### config.mk
export PLATFORM = ihp-sg13g2
export DESIGN_NAME = mux_select_sequencer_flat
export DESIGN_NICKNAME = d
export VERILOG_FILES = /design/src/rtl/mux_select_sequencer_if.sv /design/src/rtl/mux_select_sequencer.sv /design/src/flat_wrapper.sv
export SDC_FILE = /design/constraint.sdc
export NUM_CORES = 1
export LEC_CHECK = 0
export ABC_AREA = 1
export BUFFER_PORTS_ARGS = -buffer_cell sg13g2_buf_2
export CORE_AREA = 25 25 88 91
export CTS_CLUSTER_SIZE = 8
export DETAILED_ROUTE_END_ITERATION = 6
export DIE_AREA = 0 0 113 116
export PLACE_DENSITY = 0.61
export SLEW_MARGIN = 5
export SYNTH_ARGS = -nofsm -noshare
export SYNTH_HDL_FRONTEND = slang
export SYNTH_SLANG_ARGS = --single-unit
### constraint.sdc
create_clock -name clk -period 1.1 [get_ports clk]
set_input_delay 0 -clock clk [delete_from_list [all_inputs] [get_ports clk]]
set_output_delay 0 -clock clk [all_outputs]
set_load 0.02 [all_outputs]
### src/rtl/mux_select_sequencer_if.sv
// mux_select_sequencer_if
// Bundles the handshake and mux-path signals of mux_select_sequencer.
//   in_valid/in_data/in_ready : upstream word handshake
//   mux_d/mux_s               : registered word and select driven to mux8x1
//   mux_y                     : mux8x1 output fed back for sampling
//   ser_valid/ser_bit/ser_last: LSB-first serial bit stream
//   busy                      : high while a word is being scanned
// slave is the sequencer's view, master is the view of its surroundings.
interface mux_select_sequencer_if;
  logic       in_valid;
  logic [7:0] in_data;
  logic       in_ready;
  logic [7:0] mux_d;
  logic [2:0] mux_s;
  logic       mux_y;
  logic       ser_valid;
  logic       ser_bit;
  logic       ser_last;
  logic       busy;

  modport slave (
    input  in_valid, in_data, mux_y,
    output in_ready, mux_d, mux_s, ser_valid, ser_bit, ser_last, busy
  );

  modport master (
    output in_valid, in_data, mux_y,
    input  in_ready, mux_d, mux_s, ser_valid, ser_bit, ser_last, busy
  );
endinterface

### src/rtl/mux_select_sequencer.sv
// mux_select_sequencer
// Accepts an 8-bit word, drives it onto the mux8x1 data inputs and walks the
// select from 0 to 7, holding each select for DWELL cycles before sampling
// mux_y. The sampled bits leave as an LSB-first serial stream.
// Ports:
//   clk   : single clock, rising edge
//   rst_n : asynchronous active-low reset
//   bus   : mux_select_sequencer_if.slave (handshake, mux path, serial out)
// Parameter:
//   DWELL : cycles each select is held before sampling, legal 1..16
module mux_select_sequencer #(
  parameter int unsigned DWELL = 1
) (
  input  logic                   clk,
  input  logic                   rst_n,
  mux_select_sequencer_if.slave  bus
);

  typedef enum logic {
    IDLE = 1'b0,
    SCAN = 1'b1
  } state_e;

  // dcnt is 4 bits, so DWELL=16 makes the terminal count 15.
  localparam logic [3:0] DCNT_LAST = 4'(DWELL - 1);

  // An out-of-range dwell would make the counter terminal value wrap.
  if (DWELL == 0 || DWELL > 16) begin : g_dwell_check
    $error("mux_select_sequencer: DWELL=%0d outside legal range 1..16", DWELL);
  end

  state_e     state_q;
  logic [7:0] mux_d_q;
  logic [2:0] mux_s_q;
  logic [3:0] dcnt_q;
  logic       ser_valid_q;
  logic       ser_bit_q;
  logic       ser_last_q;

  // Single FSM block. ser_valid/ser_last default low so they only pulse on
  // the cycle following a sample edge. On the final select the state drops
  // back to IDLE in the same edge that raises ser_last, which lets the next
  // word be accepted at the end of the ser_last cycle.
  always_ff @(posedge clk or negedge rst_n) begin
    if (!rst_n) begin
      state_q     <= IDLE;
      mux_d_q     <= 8'h00;
      mux_s_q     <= 3'b000;
      dcnt_q      <= 4'd0;
      ser_valid_q <= 1'b0;
      ser_bit_q   <= 1'b0;
      ser_last_q  <= 1'b0;
    end else begin
      ser_valid_q <= 1'b0;
      ser_last_q  <= 1'b0;
      case (state_q)
        IDLE: begin
          // in_ready is high whenever IDLE and out of reset.
          if (bus.in_valid) begin
            mux_d_q <= bus.in_data;
            mux_s_q <= 3'b000;
            dcnt_q  <= 4'd0;
            state_q <= SCAN;
          end
        end
        SCAN: begin
          if (dcnt_q != DCNT_LAST) begin
            dcnt_q <= dcnt_q + 4'd1;
          end else begin
            dcnt_q      <= 4'd0;
            ser_bit_q   <= bus.mux_y;
            ser_valid_q <= 1'b1;
            if (mux_s_q != 3'd7) begin
              mux_s_q <= mux_s_q + 3'd1;
            end else begin
              // Select stays parked at 7 until the next accept.
              ser_last_q <= 1'b1;
              state_q    <= IDLE;
            end
          end
        end
        default: state_q <= IDLE;
      endcase
    end
  end

  // in_ready looks at rst_n directly so it is low throughout reset and high
  // immediately after release, before any clock edge.
  assign bus.in_ready  = rst_n && (state_q == IDLE);
  assign bus.busy      = (state_q == SCAN);
  assign bus.mux_d     = mux_d_q;
  assign bus.mux_s     = mux_s_q;
  assign bus.ser_valid = ser_valid_q;
  assign bus.ser_bit   = ser_bit_q;
  assign bus.ser_last  = ser_last_q;

endmodule

### src/flat_wrapper.sv
// flat-port wrapper written by rule: the top's interface ports become plain ports
module mux_select_sequencer_flat 
#(
  parameter int unsigned DWELL = 1
)
  (clk, rst_n, bus_in_valid, bus_in_data, bus_mux_y, bus_in_ready, bus_mux_d, bus_mux_s, bus_ser_valid, bus_ser_bit, bus_ser_last, bus_busy);
  mux_select_sequencer_if bus_i ();
  input  logic clk;
  input  logic rst_n;
  input wire logic [$bits(bus_i.in_valid)-1:0] bus_in_valid;
  input wire logic [$bits(bus_i.in_data)-1:0] bus_in_data;
  input wire logic [$bits(bus_i.mux_y)-1:0] bus_mux_y;
  output wire logic [$bits(bus_i.in_ready)-1:0] bus_in_ready;
  output wire logic [$bits(bus_i.mux_d)-1:0] bus_mux_d;
  output wire logic [$bits(bus_i.mux_s)-1:0] bus_mux_s;
  output wire logic [$bits(bus_i.ser_valid)-1:0] bus_ser_valid;
  output wire logic [$bits(bus_i.ser_bit)-1:0] bus_ser_bit;
  output wire logic [$bits(bus_i.ser_last)-1:0] bus_ser_last;
  output wire logic [$bits(bus_i.busy)-1:0] bus_busy;
  assign bus_i.in_valid = bus_in_valid;
  assign bus_i.in_data = bus_in_data;
  assign bus_i.mux_y = bus_mux_y;
  assign bus_in_ready = bus_i.in_ready;
  assign bus_mux_d = bus_i.mux_d;
  assign bus_mux_s = bus_i.mux_s;
  assign bus_ser_valid = bus_i.ser_valid;
  assign bus_ser_bit = bus_i.ser_bit;
  assign bus_ser_last = bus_i.ser_last;
  assign bus_busy = bus_i.busy;
  mux_select_sequencer #(.DWELL(DWELL)) u_core (.clk(clk), .rst_n(rst_n), .bus(bus_i));
endmodule
# --- Yosys cells after proc, flatten, opt, wreduce, memory -nomap -nowiden ---
# Index checks and enable logic that the tools add are counted.
word_totals:
  register_bits: 19
  inputBits: 12
  out_inout_bits: 16
  wordCells: 36
op_classes:
  n_addsub: 2
  n_eq_ne: 4
  mux: 16
  bitwise_logic: 2
  n_reduce_logical: 5
ops:
  columns: ["operator", "count"]
  rows:
  - ["$mux 3", 3]
  - ["$mux 1", 8]
  - ["$mux 4", 2]
  - ["$pmux 4 s2", 1]
  - ["$ne 2x2->1 const B", 3]
  - ["$pmux 3 s2", 1]
  - ["$add 4x1->4 const B", 1]
  - ["$reduce_and 2->1", 2]
  - ["$reduce_bool 4->1", 1]
  - ["$add 3x1->3 const B", 1]
  - ["$ne 3x3->1 const B", 1]
  - ["$reduce_and 3->1", 1]
  - ["$not 1->1", 2]
  - ["$pmux 1 s2", 1]
  - ["$logic_and 1x1->1", 1]

# --- Longest topological paths before layout ---
# Gate-level depths: netlist of the first run.
logic_depth:
  ltp_word: 4
  ltp_mapped: 7
  mapped_depth_nobuf: 7

# --- Worst setup path after synthesis of the first run ---
# OpenSTA, ideal clock, no wires.
synth_path:
  path_type: "register to register"
  from: "reg u_core.state_q (netlist: u_core.bus.busy)"
  to: "reg u_core.mux_s_q[2] (netlist: u_core.bus.mux_s[2])"
  arrival_time_ps: 710
  path_slack_ps: 272
  stages_incl_launch_ff: 6
  path_buffers: 0
  synth_period_minus_slack_ps: 828
  path_cell_list: "dfrbpq_1 nor2b_1 nand2_2 nand2_2 nand2_1 nand2_1"
synth_between:
  elab_chain_cells: 3
  elab_cells_between_ends: 6
  cone_classes: "3 x eq/ne; 1 x mux; 1 x bitwise; 1 x reduce/logical"
synth_rtl:
  columns: ["item", "line_no", "source"]
  rows:
  - ["start, declared", "mux_select_sequencer.sv:32", "state_e state_q;"]
  - ["start signal, assigned", "mux_select_sequencer.sv:46", "state_q <= IDLE;"]
  - ["start signal, assigned", "mux_select_sequencer.sv:63", "state_q <= SCAN;"]
  - ["start signal, assigned", "mux_select_sequencer.sv:78", "state_q <= IDLE;"]
  - ["$not 1->1 (no source line)", null, null]
  - ["$ne 2x2->1 (no source line)", null, null]
  - ["$reduce_and 3->1 (no source line)", null, null]
  - ["end signal, assigned", "mux_select_sequencer.sv:74", "mux_s_q <= mux_s_q + 3'd1;"]
  - ["end, declared", "mux_select_sequencer.sv:34", "logic [2:0] mux_s_q;"]
# Parallel ways exist; a longest one is shown, timed or not.
# A chain may end at the register's enable or synchronous reset.

# --- Worst setup path after layout of the first run ---
layout_path:
  from: "reg u_core.state_q (netlist: u_core.bus.busy)"
  to: "reg u_core.mux_d_q[3] (netlist: u_core.bus.mux_d[3])"
layout_between:
  elab_chain_cells: 2
layout_rtl:
  columns: ["item", "line_no", "source"]
  rows:
  - ["$not 1->1 (no source line)", null, null]
  - ["$reduce_and 2->1 (no source line)", null, null]
  - ["end signal, assigned", "mux_select_sequencer.sv:60", "mux_d_q <= bus.in_data;"]
  - ["end, declared", "mux_select_sequencer.sv:33", "logic [7:0] mux_d_q;"]
# Every way passes these cells.

==> run metrics, run 1 <==
P&R area growth vs syn 28.19%; critical path's slowest cell dfrbpq_1; vias in the first global route 650; Setup Skew 5.903 ps; initial antenna violation count 0; die span in y 116 um; RSZ-0062 raised after global routing false; Pwr Total 2.104 mW; H-tree Lvls 2; wirelength, routed 2.948 mm; Starting DRT DRC Count 27; layout cell share with drive strength beyond 1 0.3761; Post-DP HPWL 2.246 mm; FP Rows 17; Via density 5.188; worst path required time 1170 ps; Routed Antenna Nets 0; sequential area share after synthesis 0.6181; Die Wd 113 um; DR vias 607; Metal4 routed WL 0 um; post-synth top area cell dfrbpq_1; Seq pwr share 0.640; post-synthesis cell area 1506 um^2; sw frac 0.2445; CTS tree built; count of pins over their slew limit 0; Setup CP Type flop to flop; Starting Density 0.3756; GPL Wtd Cong 0.5239; P_sw 0.5145 mW; Final Critical Period 857.1 ps; root buffer cell buf_2; period utilization 0.7792; DRC errors left 0; top post-synthesis cells by area dfrbpq_1 62%, mux2_1 8.4%, nand3_1 3.6%, nand2_1 3.4%, nor2_1 3.4%; CP max stage delay 260 ps; Hold Path Class input port to asynchronous set/reset pin; DR WL Metal3 1.359 mm; core area 4010 um^2; clock insertion delay at the later pin of the skew report 190 ps; Layout Cells excl Fill 117; main flop type after synthesis dfrbpq_1; final setup fails 0; slew margin rel. 0.9134; I/O pin count 28; Setup crit start kind flop; Final Cell Area 1931 um^2; Avg WL per Cell 25.20 um; top cell type's share of synthesized area 0.6181; grt total ovfl 0; post-CTS sizing 0; synthesized area per cell 20.63 um^2; clock sink count 19; peak supply drop 6.467 mV; combinational share of power 0.251; # Max-Cap Violations 0; largest net degree at the start of global routing 9; # diodes 0; Fin. Hold Viols 0; worst-path maximum fanout 8; Internal 1.589 mW; flops & latches, synth 19; Placed Area 1765 um^2; status complete, no violations; FMAX 1167 MHz; Worst-path clk slew 60 ps; Pwr Density 1090 nW/um^2; Clock power frac 0.110; Critical Path, Cell by Cell inv_8, nand2_2, buf_2, mux2_2; synth cell count leaders 19 x dfrbpq_1, 7 x mux2_1, 7 x nand2_1, 7 x nor2_1, 6 x nand3_1; Post-Syn Nets 85; most numerous cell in the Yosys netlist dfrbpq_1; Hold WS 20.52 ps; CTS max path bufs 2; drt first pass iters 3; global-route wire length before repair 4.262 mm; NumNets Final 130; Metal2 WL 1.589 mm; tap cells 0; max-fanout violation count 0; # Post-CTS Setup Buffers 0; CP Capture Type flop; Leak Pwr 140.8 nW; Placed Cells incl. Taps 104; input/output buffers 27; synth unique cells 18; Syn Inst Count 73; GRT Overall Usage 0.03115; WP data arrival 930 ps; warnings from Yosys 1; Die Area 13110 um^2; worst-margin pin slew 217.1 ps; CTS buffer count 5; Final TNS setup 0 ps
## registers in the layout, summed over array words and instances, names as in the netlist
name / flops
u_core.bus.busy: 1
u_core.bus.ser_last: 1
u_core.dcnt_q: 4
u_core.bus.ser_bit: 1
u_core.bus.ser_valid: 1
u_core.bus.mux_s: 3
u_core.bus.mux_d: 8
## final cells by class
class                           instances  area [um^2]
Fill cell                             239         2079
Sequential cell                        19        930.8
Multi-Input combinational cell         47        504.4
Timing Repair Buffer                   39        397.4
Inverter                                6        47.17
Clock buffer                            5        45.36
Clock inverter                          1        5.443
## cell usage in the layout (no fill, tap or decap), types with 2 or more instances in the layout
cell type	n
buf_2	33
nand3_1	6
o21ai_1	2
mux2_1	7
nor2_2	2
dlygate4sd3_1	7
nand2_1	7
nor3_1	3
nor2b_1	3
inv_1	5
dfrbpq_1	19
nand2_2	4
nor2_1	7
buf_1	4
mux2_2	2
a22oi_1	2
## path summary, 6_finish.rpt
kind / depth (start not counted) / endpoint / slack (ps) / from
worst min register to register: 1 / u_core.dcnt_q[3]$_DFFE_PN0P_ / 300 / u_core.dcnt_q[3]$_DFFE_PN0P_
worst min-delay path: 1 / u_core.bus.mux_s[2]$_DFFE_PN0P_ / 20 / rst_n
worst max register to register: 4 / u_core.bus.mux_d[3]$_DFFE_PN0P_ / 240 / u_core.bus.busy$_DFF_PN0_
worst max-delay path: 4 / u_core.bus.mux_d[3]$_DFFE_PN0P_ / 240 / u_core.bus.busy$_DFF_PN0_
max in group asynchronous: 2 / u_core.bus.ser_bit$_DFFE_PN0P_ / 790 / rst_n
min in group clk: 2 / u_core.bus.mux_d[2]$_DFFE_PN0P_ / 20 / bus_in_data[2]
## power by group through the flow
stage	clock, mW	combinational (mW)	sequential [mW]
after floorplan	0	0.243	1.43
after global placement	0	0.517	1.36
after detailed placement	0	0.521	1.36
after CTS	0.240	0.531	1.35
after global routing	0.268	0.588	1.37
final	0.230	0.528	1.35
## through the flow
stage / util / worst slack (ps)
floorplan: - / 271.6
global placement: 0.4403 / 275.8
detailed placement: 0.4403 / 251.1
CTS: 0.4652 / 233.4
global route: 0.4814 / 193.5
finish: 0.4814 / 242.9
## per-layer routing
layer,part of all wire,vias to the layer above,GRT usage
Metal1,-,348,-
Metal2,0.54,259,0.07032
Metal3,0.46,0,0.05543
Metal4,0,0,0
Metal5,0,-,0
## cell families after synthesis
| logic type | count (synthesis) | share of synthesized area |
|---|---|---|
| flops | 19 | 0.6181 |
| simple gates | 33 | 0.1916 |
| compound gates | 5 | 0.03248 |
| buf+inv | 7 | 0.04699 |
| mux | 9 | 0.1108 |
## worst max-delay path: cells and delay by family (launching register included)
family,cells,cell delay (ps)
multiplexers,1,200
AND/OR/NAND/NOR,1,70
flip-flops,1,260
buffers and inverters,2,210
## timing repair
item / CTS / global route
endpoints found under the hold margin: 3 / 4
setup endpoints to repair: 0 / 0
hold buffers: 3 / 4
No activity file was read; power rests on OpenSTA's default activity.
==> inputs of run 2 (changes only) <==
ABC_AREA = 0   (was 1)
clock period = 0.8 ns   (was 1.1 ns; I/O delays follow)
==> run metrics, run 2 <==
I/O pin count 28 (unchanged); Leak Pwr 136.2 nW (-3.3%); RSZ-0062 raised after global routing true; Post-DP HPWL 2.341 mm (+4.2%); Syn Inst Count 67 (-8.2%); grt total ovfl 0 (unchanged); final setup fails 0 (unchanged); vias in the first global route 728 (+12%); H-tree Lvls 2 (unchanged); NumNets Final 130 (unchanged); worst reg2reg path startpoint u_core.dcnt_q[1]$_DFFE_PN0P_; CTS max path bufs 2 (unchanged); peak supply drop 8.953 mV (+38%); # Post-CTS Setup Buffers 0 (unchanged); Fin. Hold Viols 0 (unchanged); synth unique cells 21 (+3); main flop type after synthesis dfrbpq_1; P&R area growth vs syn 35.21%; worst hold path stage count 3; Die Wd 113 um (unchanged); # diodes 0 (unchanged); largest family of logic cells by synthesized area simple AND/OR/NAND/NOR gates; Die Area 13110 um^2 (unchanged); FMAX 1281 MHz (+9.8%); post-synth top area cell dfrbpq_1; root buffer cell buf_2; Setup crit start kind flop; XOR/XNOR Fraction of Synth Area 0.02945 (+0.02945); Post-Syn Nets 79 (-7.1%); Setup CP Type flop to flop; max-fanout violation count 0 (unchanged); CP max stage delay 230 ps (-30 ps); DR vias 634 (+4.4%); R2R setup slack 20 ps (-220 ps); Final Cell Area 1999 um^2 (+3.6%); wirelength, routed 2.989 mm (+1.4%); warnings from Yosys 1 (unchanged); most numerous cell in the Yosys netlist dfrbpq_1; max FFs per register 8 (unchanged); clock sink count 19 (unchanged); GPL Wtd Cong 0.5126 (-2.2%); tap cells 0 (unchanged); Reg-to-Reg End u_core.bus.mux_s[1]$_DFFE_PN0P_; flops & latches, synth 19 (unchanged); clock insertion delay at the later pin of the skew report 190 ps (about the same); multiplexer share of the synthesized area 0.1104 (-0.0004195); slew margin rel. 0.9471 (+0.03364); area of the multi-input gates 515.3 um^2 (+2.2%); CTS buffer count 5 (unchanged); core area 4010 um^2 (unchanged); Starting Density 0.3688 (-0.006787); hold endpoint u_core.bus.busy$_DFF_PN0_; Avg WL per Cell 25.55 um (+1.4%); Worst-path clk slew 60 ps (about the same); Largest delay share family, worst path simple AND/OR/NAND/NOR gates; worst-path maximum fanout 7 (-1); most common cell after layout, fill and taps aside buf_2; compound-cell area share of the yosys netlist 0.05153 (+0.01905); Hold Path Class input port to flop; worst path required time 870 ps (-300 ps); DRC errors left 0 (unchanged); # Max-Cap Violations 0 (unchanged); CTS tree built; Routed Antenna Nets 0 (unchanged); GRT Overall Usage 0.03546 (+0.004305); Layout Cells excl Fill 117 (unchanged); drt first pass iters 4 (+1); status complete, no violations; critical path's slowest cell or3_2; CP Capture Type flop; Starting DRT DRC Count 28 (+3.7%); Pwr Density 1707 nW/um^2 (+57%); commonest non-fill, non-tap cells in the layout 36 x buf_2, 17 x dfrbpq_1, 10 x dlygate4sd3_1; worst-margin pin slew 132.7 ps (-84.34 ps); FP Rows 17 (unchanged); top post-synthesis cells by area dfrbpq_1 63%, mux2_1 11%, o21ai_1 3.7%, nand3_1 2.5%, xor2_1 2.0%; Placed Area 1773 um^2 (+0.41%); Final Critical Period 780.3 ps (-76.77 ps); largest net degree at the start of global routing 9 (unchanged); Critical Path, Cell by Cell or3_2, or4_1, o21ai_1; Setup Skew 8.888 ps (+2.985 ps); sequential area share after synthesis 0.6294 (+0.01134); die span in y 116 um (unchanged); Pwr Total 3.412 mW (+62%); Buf+Inv Stages, Crit Path 0 (-2); input/output buffers 27 (unchanged); Reg area 934.4 um^2 (+0.39%); Final TNS setup 0 ps (unchanged); synth cell count leaders 19 x dfrbpq_1, 9 x mux2_1, 6 x o21ai_1; Via density 5.419 (+4.4%); simple-gate share of the synthesized area 0.1558 (-0.03575); global-route wire length before repair 4.737 mm (+11%); initial antenna violation count 0 (unchanged); synthesized area per cell 22.07 um^2 (+7.0%); WP data arrival 850 ps (-80 ps); fillcell total 243 (+1.7%); count of pins over their slew limit 0 (unchanged); hold path startpoint bus_in_valid; Placed Cells incl. Taps 101 (-2.9%); reg2reg path depth 3 (-1); post-synthesis cell area 1479 um^2 (-1.8%); period utilization 0.9754 (+0.1962); layout cell share with drive strength beyond 1 0.3590 (-0.01709); top cell type's share of synthesized area 0.6294 (+0.01134)
[run 2: cell count changes after synthesis, moves of 3 or more]
cell	change
nand2_1	-4
nand2_2	-4
nand2b_1	+3
nor2_1	-6
o21ai_1	+4
[run 2: cell type report]
class / instances / share of cell area
Multi-Input combinational cell: 44 / 0.2577
Clock inverter: 1 / 0.002722
Inverter: 2 / 0.005445
Clock buffer: 5 / 0.02269
Timing Repair Buffer: 46 / 0.2441
Sequential cell: 19 / 0.4673
[run 2: cells by family (layout without fill, tap and decap cells)]
logic type / count (synthesis) / in the layout
compound gates: 8 / 8
simple gates: 24 / 24
flops: 19 / 19
buf+inv: 4 / 54
xor+xnor: 3 / 3
mux: 9 / 9
[run 2: how the worst max path moves through the flow]
stage	from	end	cells past startpoint
5_1_grt	u_core.dcnt_q[1]$_DFFE_PN0P_	u_core.bus.mux_s[1]$_DFFE_PN0P_	3
3_5_place_dp	u_core.dcnt_q[1]$_DFFE_PN0P_	u_core.bus.ser_bit$_DFFE_PN0P_	3
6_report	u_core.dcnt_q[1]$_DFFE_PN0P_	u_core.bus.mux_s[1]$_DFFE_PN0P_	3
2_1_floorplan	u_core.bus.busy$_DFF_PN0_	u_core.bus.mux_s[1]$_DFFE_PN0P_	3
4_1_cts	u_core.dcnt_q[3]$_DFFE_PN0P_	u_core.bus.ser_bit$_DFFE_PN0P_	3
3_3_place_gp	u_core.dcnt_q[1]$_DFFE_PN0P_	u_core.bus.ser_bit$_DFFE_PN0P_	3
[run 2: where the power goes]
| group | internal [mW] | switching (mW) |
|---|---|---|
| logic | 0.525 | 0.529 |
| registers | 1.87 | 0.169 |
| clock network | 0.128 | 0.196 |
[run 2: worst min-delay path, delay by kind of cell]
kind                   cells  cell delay [ps]
AOI/OAI and AO/OA          1               40
buffers and inverters      1               70
and+or+nand+nor            1               50
[run 2: routing by layer]
metal   part of all wire  up-vias  wire length [um]  GRT usage
Metal5                 0        -                 0          0
Metal1                 -      344                 -          -
Metal4            0.0050        0                15          0
Metal2              0.54      284              1624    0.08368
Metal3              0.45        6              1348    0.06019
[run 2: per-stage QoR]
stage	hold WS (ps)	utilization	setup WS [ps]
after floorplan	96.52	-	10.62
after global placement	189.9	0.4421	45.74
after detailed placement	192.9	0.4421	1.664
after CTS	4.637	0.4792	2.692
after global routing	23.88	0.4986	-47.22
final	32.31	0.4986	19.65
[run 2: timing repair]
item	in CTS	in global routing
hold endpoints to repair	6	5
setup endpoints to repair	1	15
pin swaps	2	2
resized for setup	0	5
hold buffers	6	4
==> inputs of run 3 (changes only) <==
CORE_AREA = 30 30 93 96   (was 25 25 88 91)
DIE_AREA = 0 0 123 126   (was 0 0 113 116)
==> run metrics, run 3 (synthesis gave the netlist of run 2 again) <==
Final TNS setup 0 ps (unchanged); # Max-Cap Violations 0 (unchanged); Leak Pwr 142.1 nW (+4.3%); H-tree Lvls 2 (unchanged); status complete, no violations; Hold WS 17.82 ps (-14.49 ps); FMAX 1282 MHz (about the same); Hold Path Class input port to flop; Crit. path cell count 3 (unchanged); P&R area growth vs syn 32.64%; final worst slack 20.00 ps (+0.3485 ps); Internal 2.507 mW (-0.42%); Starting Density 0.3688 (unchanged); FP Rows 17 (unchanged); sw frac 0.2600 (-0.002270); worst-margin pin slew 166.9 ps (+34.12 ps); global-route wire length before repair 4.190 mm (-12%); Via density 5.284 (-2.5%); CP max stage delay 230 ps (about the same); commonest non-fill, non-tap cells in the layout 33 x buf_2, 18 x dfrbpq_1, 9 x mux2_1, 9 x buf_1, 7 x dlygate4sd3_1; Fin. Hold Viols 0 (unchanged); Setup Skew 7.100 ps (-1.787 ps); initial antenna violation count 0 (unchanged); Setup crit start kind flop; die span in y 126 um (+8.6%); GRT Overall Usage 0.02590 (-0.009559); slew margin rel. 0.9335 (-0.01361); I/O pin count 28 (unchanged); Metal3 Resource Use GR 0.04660 (-0.01359); max FFs per register 8 (unchanged); drt first pass iters 4 (unchanged); fillcell total 225 (-7.4%); wirelength, routed 2.895 mm (-3.1%); GPL Wtd Cong 0.5021 (-2.0%); Worst-path clk slew 60 ps (about the same); final cell utilization of the core 0.4891 (-0.009503); Setup CP Type flop to flop; period utilization 0.9750 (about the same); combinational share of power 0.310 (about the same); # diodes 0 (unchanged); layout cell share with drive strength beyond 1 0.3362 (-0.02277); DR vias 613 (-3.3%); worst-path maximum fanout 7 (unchanged); Die Wd 123 um (+8.8%); Metal2 Track Usage GR 0.05826 (-0.02542); Avg WL per Cell 24.96 um (-2.3%); Placed Cells incl. Taps 103 (+2.0%); Clock power frac 0.093 (-0.002); dpl ws 18.83 ps (+17.17 ps); CTS max path bufs 2 (unchanged); critical path's slowest cell or3_2; Post-DP HPWL 2.373 mm (+1.4%); NumNets Final 129 (-0.77%); clock sink count 19 (unchanged); clock insertion delay at the later pin of the skew report 180 ps (about the same); DRC errors left 0 (unchanged); Starting DRT DRC Count 32 (+14%); CP Capture Type flop; WP data arrival 840 ps (about the same); input/output buffers 27 (unchanged); Final Critical Period 780.0 ps (-0.3485 ps); Routed Antenna Nets 0 (unchanged); peak supply drop 7.910 mV (-12%); max-fanout violation count 0 (unchanged); Most Crowded Layer GR Metal2; CTS buffer count 5 (unchanged); tap cells 0 (unchanged); root buffer cell buf_2; GR Layer Usage Metal4 0 (unchanged); Largest delay share family, worst path simple AND/OR/NAND/NOR gates; P_sw 0.8806 mW (-1.6%); # Post-CTS Setup Buffers 0 (unchanged); CTS tree built; worst path required time 860 ps (about the same); worst hold path stage count 2 (-1); Buf+Inv Stages, Crit Path 0 (unchanged); most common cell after layout, fill and taps aside buf_2; reg2reg path depth 3 (unchanged); Seq pwr share 0.597 (about the same); count of pins over their slew limit 0 (unchanged); RSZ-0062 raised after global routing true; final setup fails 0 (unchanged); largest net degree at the start of global routing 9 (unchanged); grt total ovfl 0 (unchanged); vias in the first global route 627 (-14%); Layout Cells excl Fill 116 (-0.85%); core area 4010 um^2 (unchanged); Pwr Density 1727 nW/um^2 (+1.2%); Critical Path, Cell by Cell or3_2, or4_1, o21ai_1; R2R setup slack 20 ps (about the same); Die Area 15500 um^2 (+18%)
-- run 3: metal layers --
metal	part of all wire	wire length [um]
Metal2	0.50	1460
Metal3	0.49	1419
Metal4	0.0052	15
Metal5	0	0
-- run 3: worst reg2reg max path, stage delays in order, from the launching register on --
cell      delay (ps)
dfrbpq_1         190
or3_2            230
or4_1            200
o21ai_1           40
-- run 3: repair_timing --
action	4_1_cts	5_1_grt
endpoints found under the setup margin	0	12
gates resized for setup	0	5
hold buffers	4	3
hold endpoints to repair	4	3
-- run 3: through the flow --
step	cell area, um^2	total power, mW
floorplan	1479	2.666
global placement	1782	3.079
detailed placement	1782	3.093
CTS	1898	3.415
global route	1961	3.565
finish	1961	3.388
-- run 3: power by group through the flow --
stage | registers, mW | clock network (mW) | logic, mW
final | 2.02 | 0.315 | 1.05
after floorplan | 2.22 | 0 | 0.450
after detailed placement | 2.04 | 0 | 1.05
after global placement | 2.04 | 0 | 1.04
after CTS | 2.03 | 0.326 | 1.06
after global routing | 2.06 | 0.360 | 1.15
-- run 3: path summary, 6_finish.rpt --
| check | start | endpoint |
|---|---|---|
| max in group asynchronous | rst_n | u_core.bus.mux_d[2]$_DFFE_PN0P_ |
| min in group asynchronous | rst_n | u_core.bus.ser_valid$_DFF_PN0_ |
| min | bus_in_data[2] | u_core.bus.mux_d[2]$_DFFE_PN0P_ |
| max | u_core.dcnt_q[1]$_DFFE_PN0P_ | u_core.bus.mux_s[1]$_DFFE_PN0P_ |
| min reg2reg | u_core.bus.mux_d[1]$_DFFE_PN0P_ | u_core.bus.mux_d[1]$_DFFE_PN0P_ |
| max reg2reg | u_core.dcnt_q[1]$_DFFE_PN0P_ | u_core.bus.mux_s[1]$_DFFE_PN0P_ |
-- run 3: cell type report --
class	count	area, um^2	share of cell area
Multi-Input combinational cell	44	518.9	0.2646
Sequential cell	19	932.6	0.4755
Clock buffer	5	45.36	0.02313
Clock inverter	1	5.443	0.002775
Timing Repair Buffer	45	448.2	0.2285
Inverter	2	10.89	0.005550
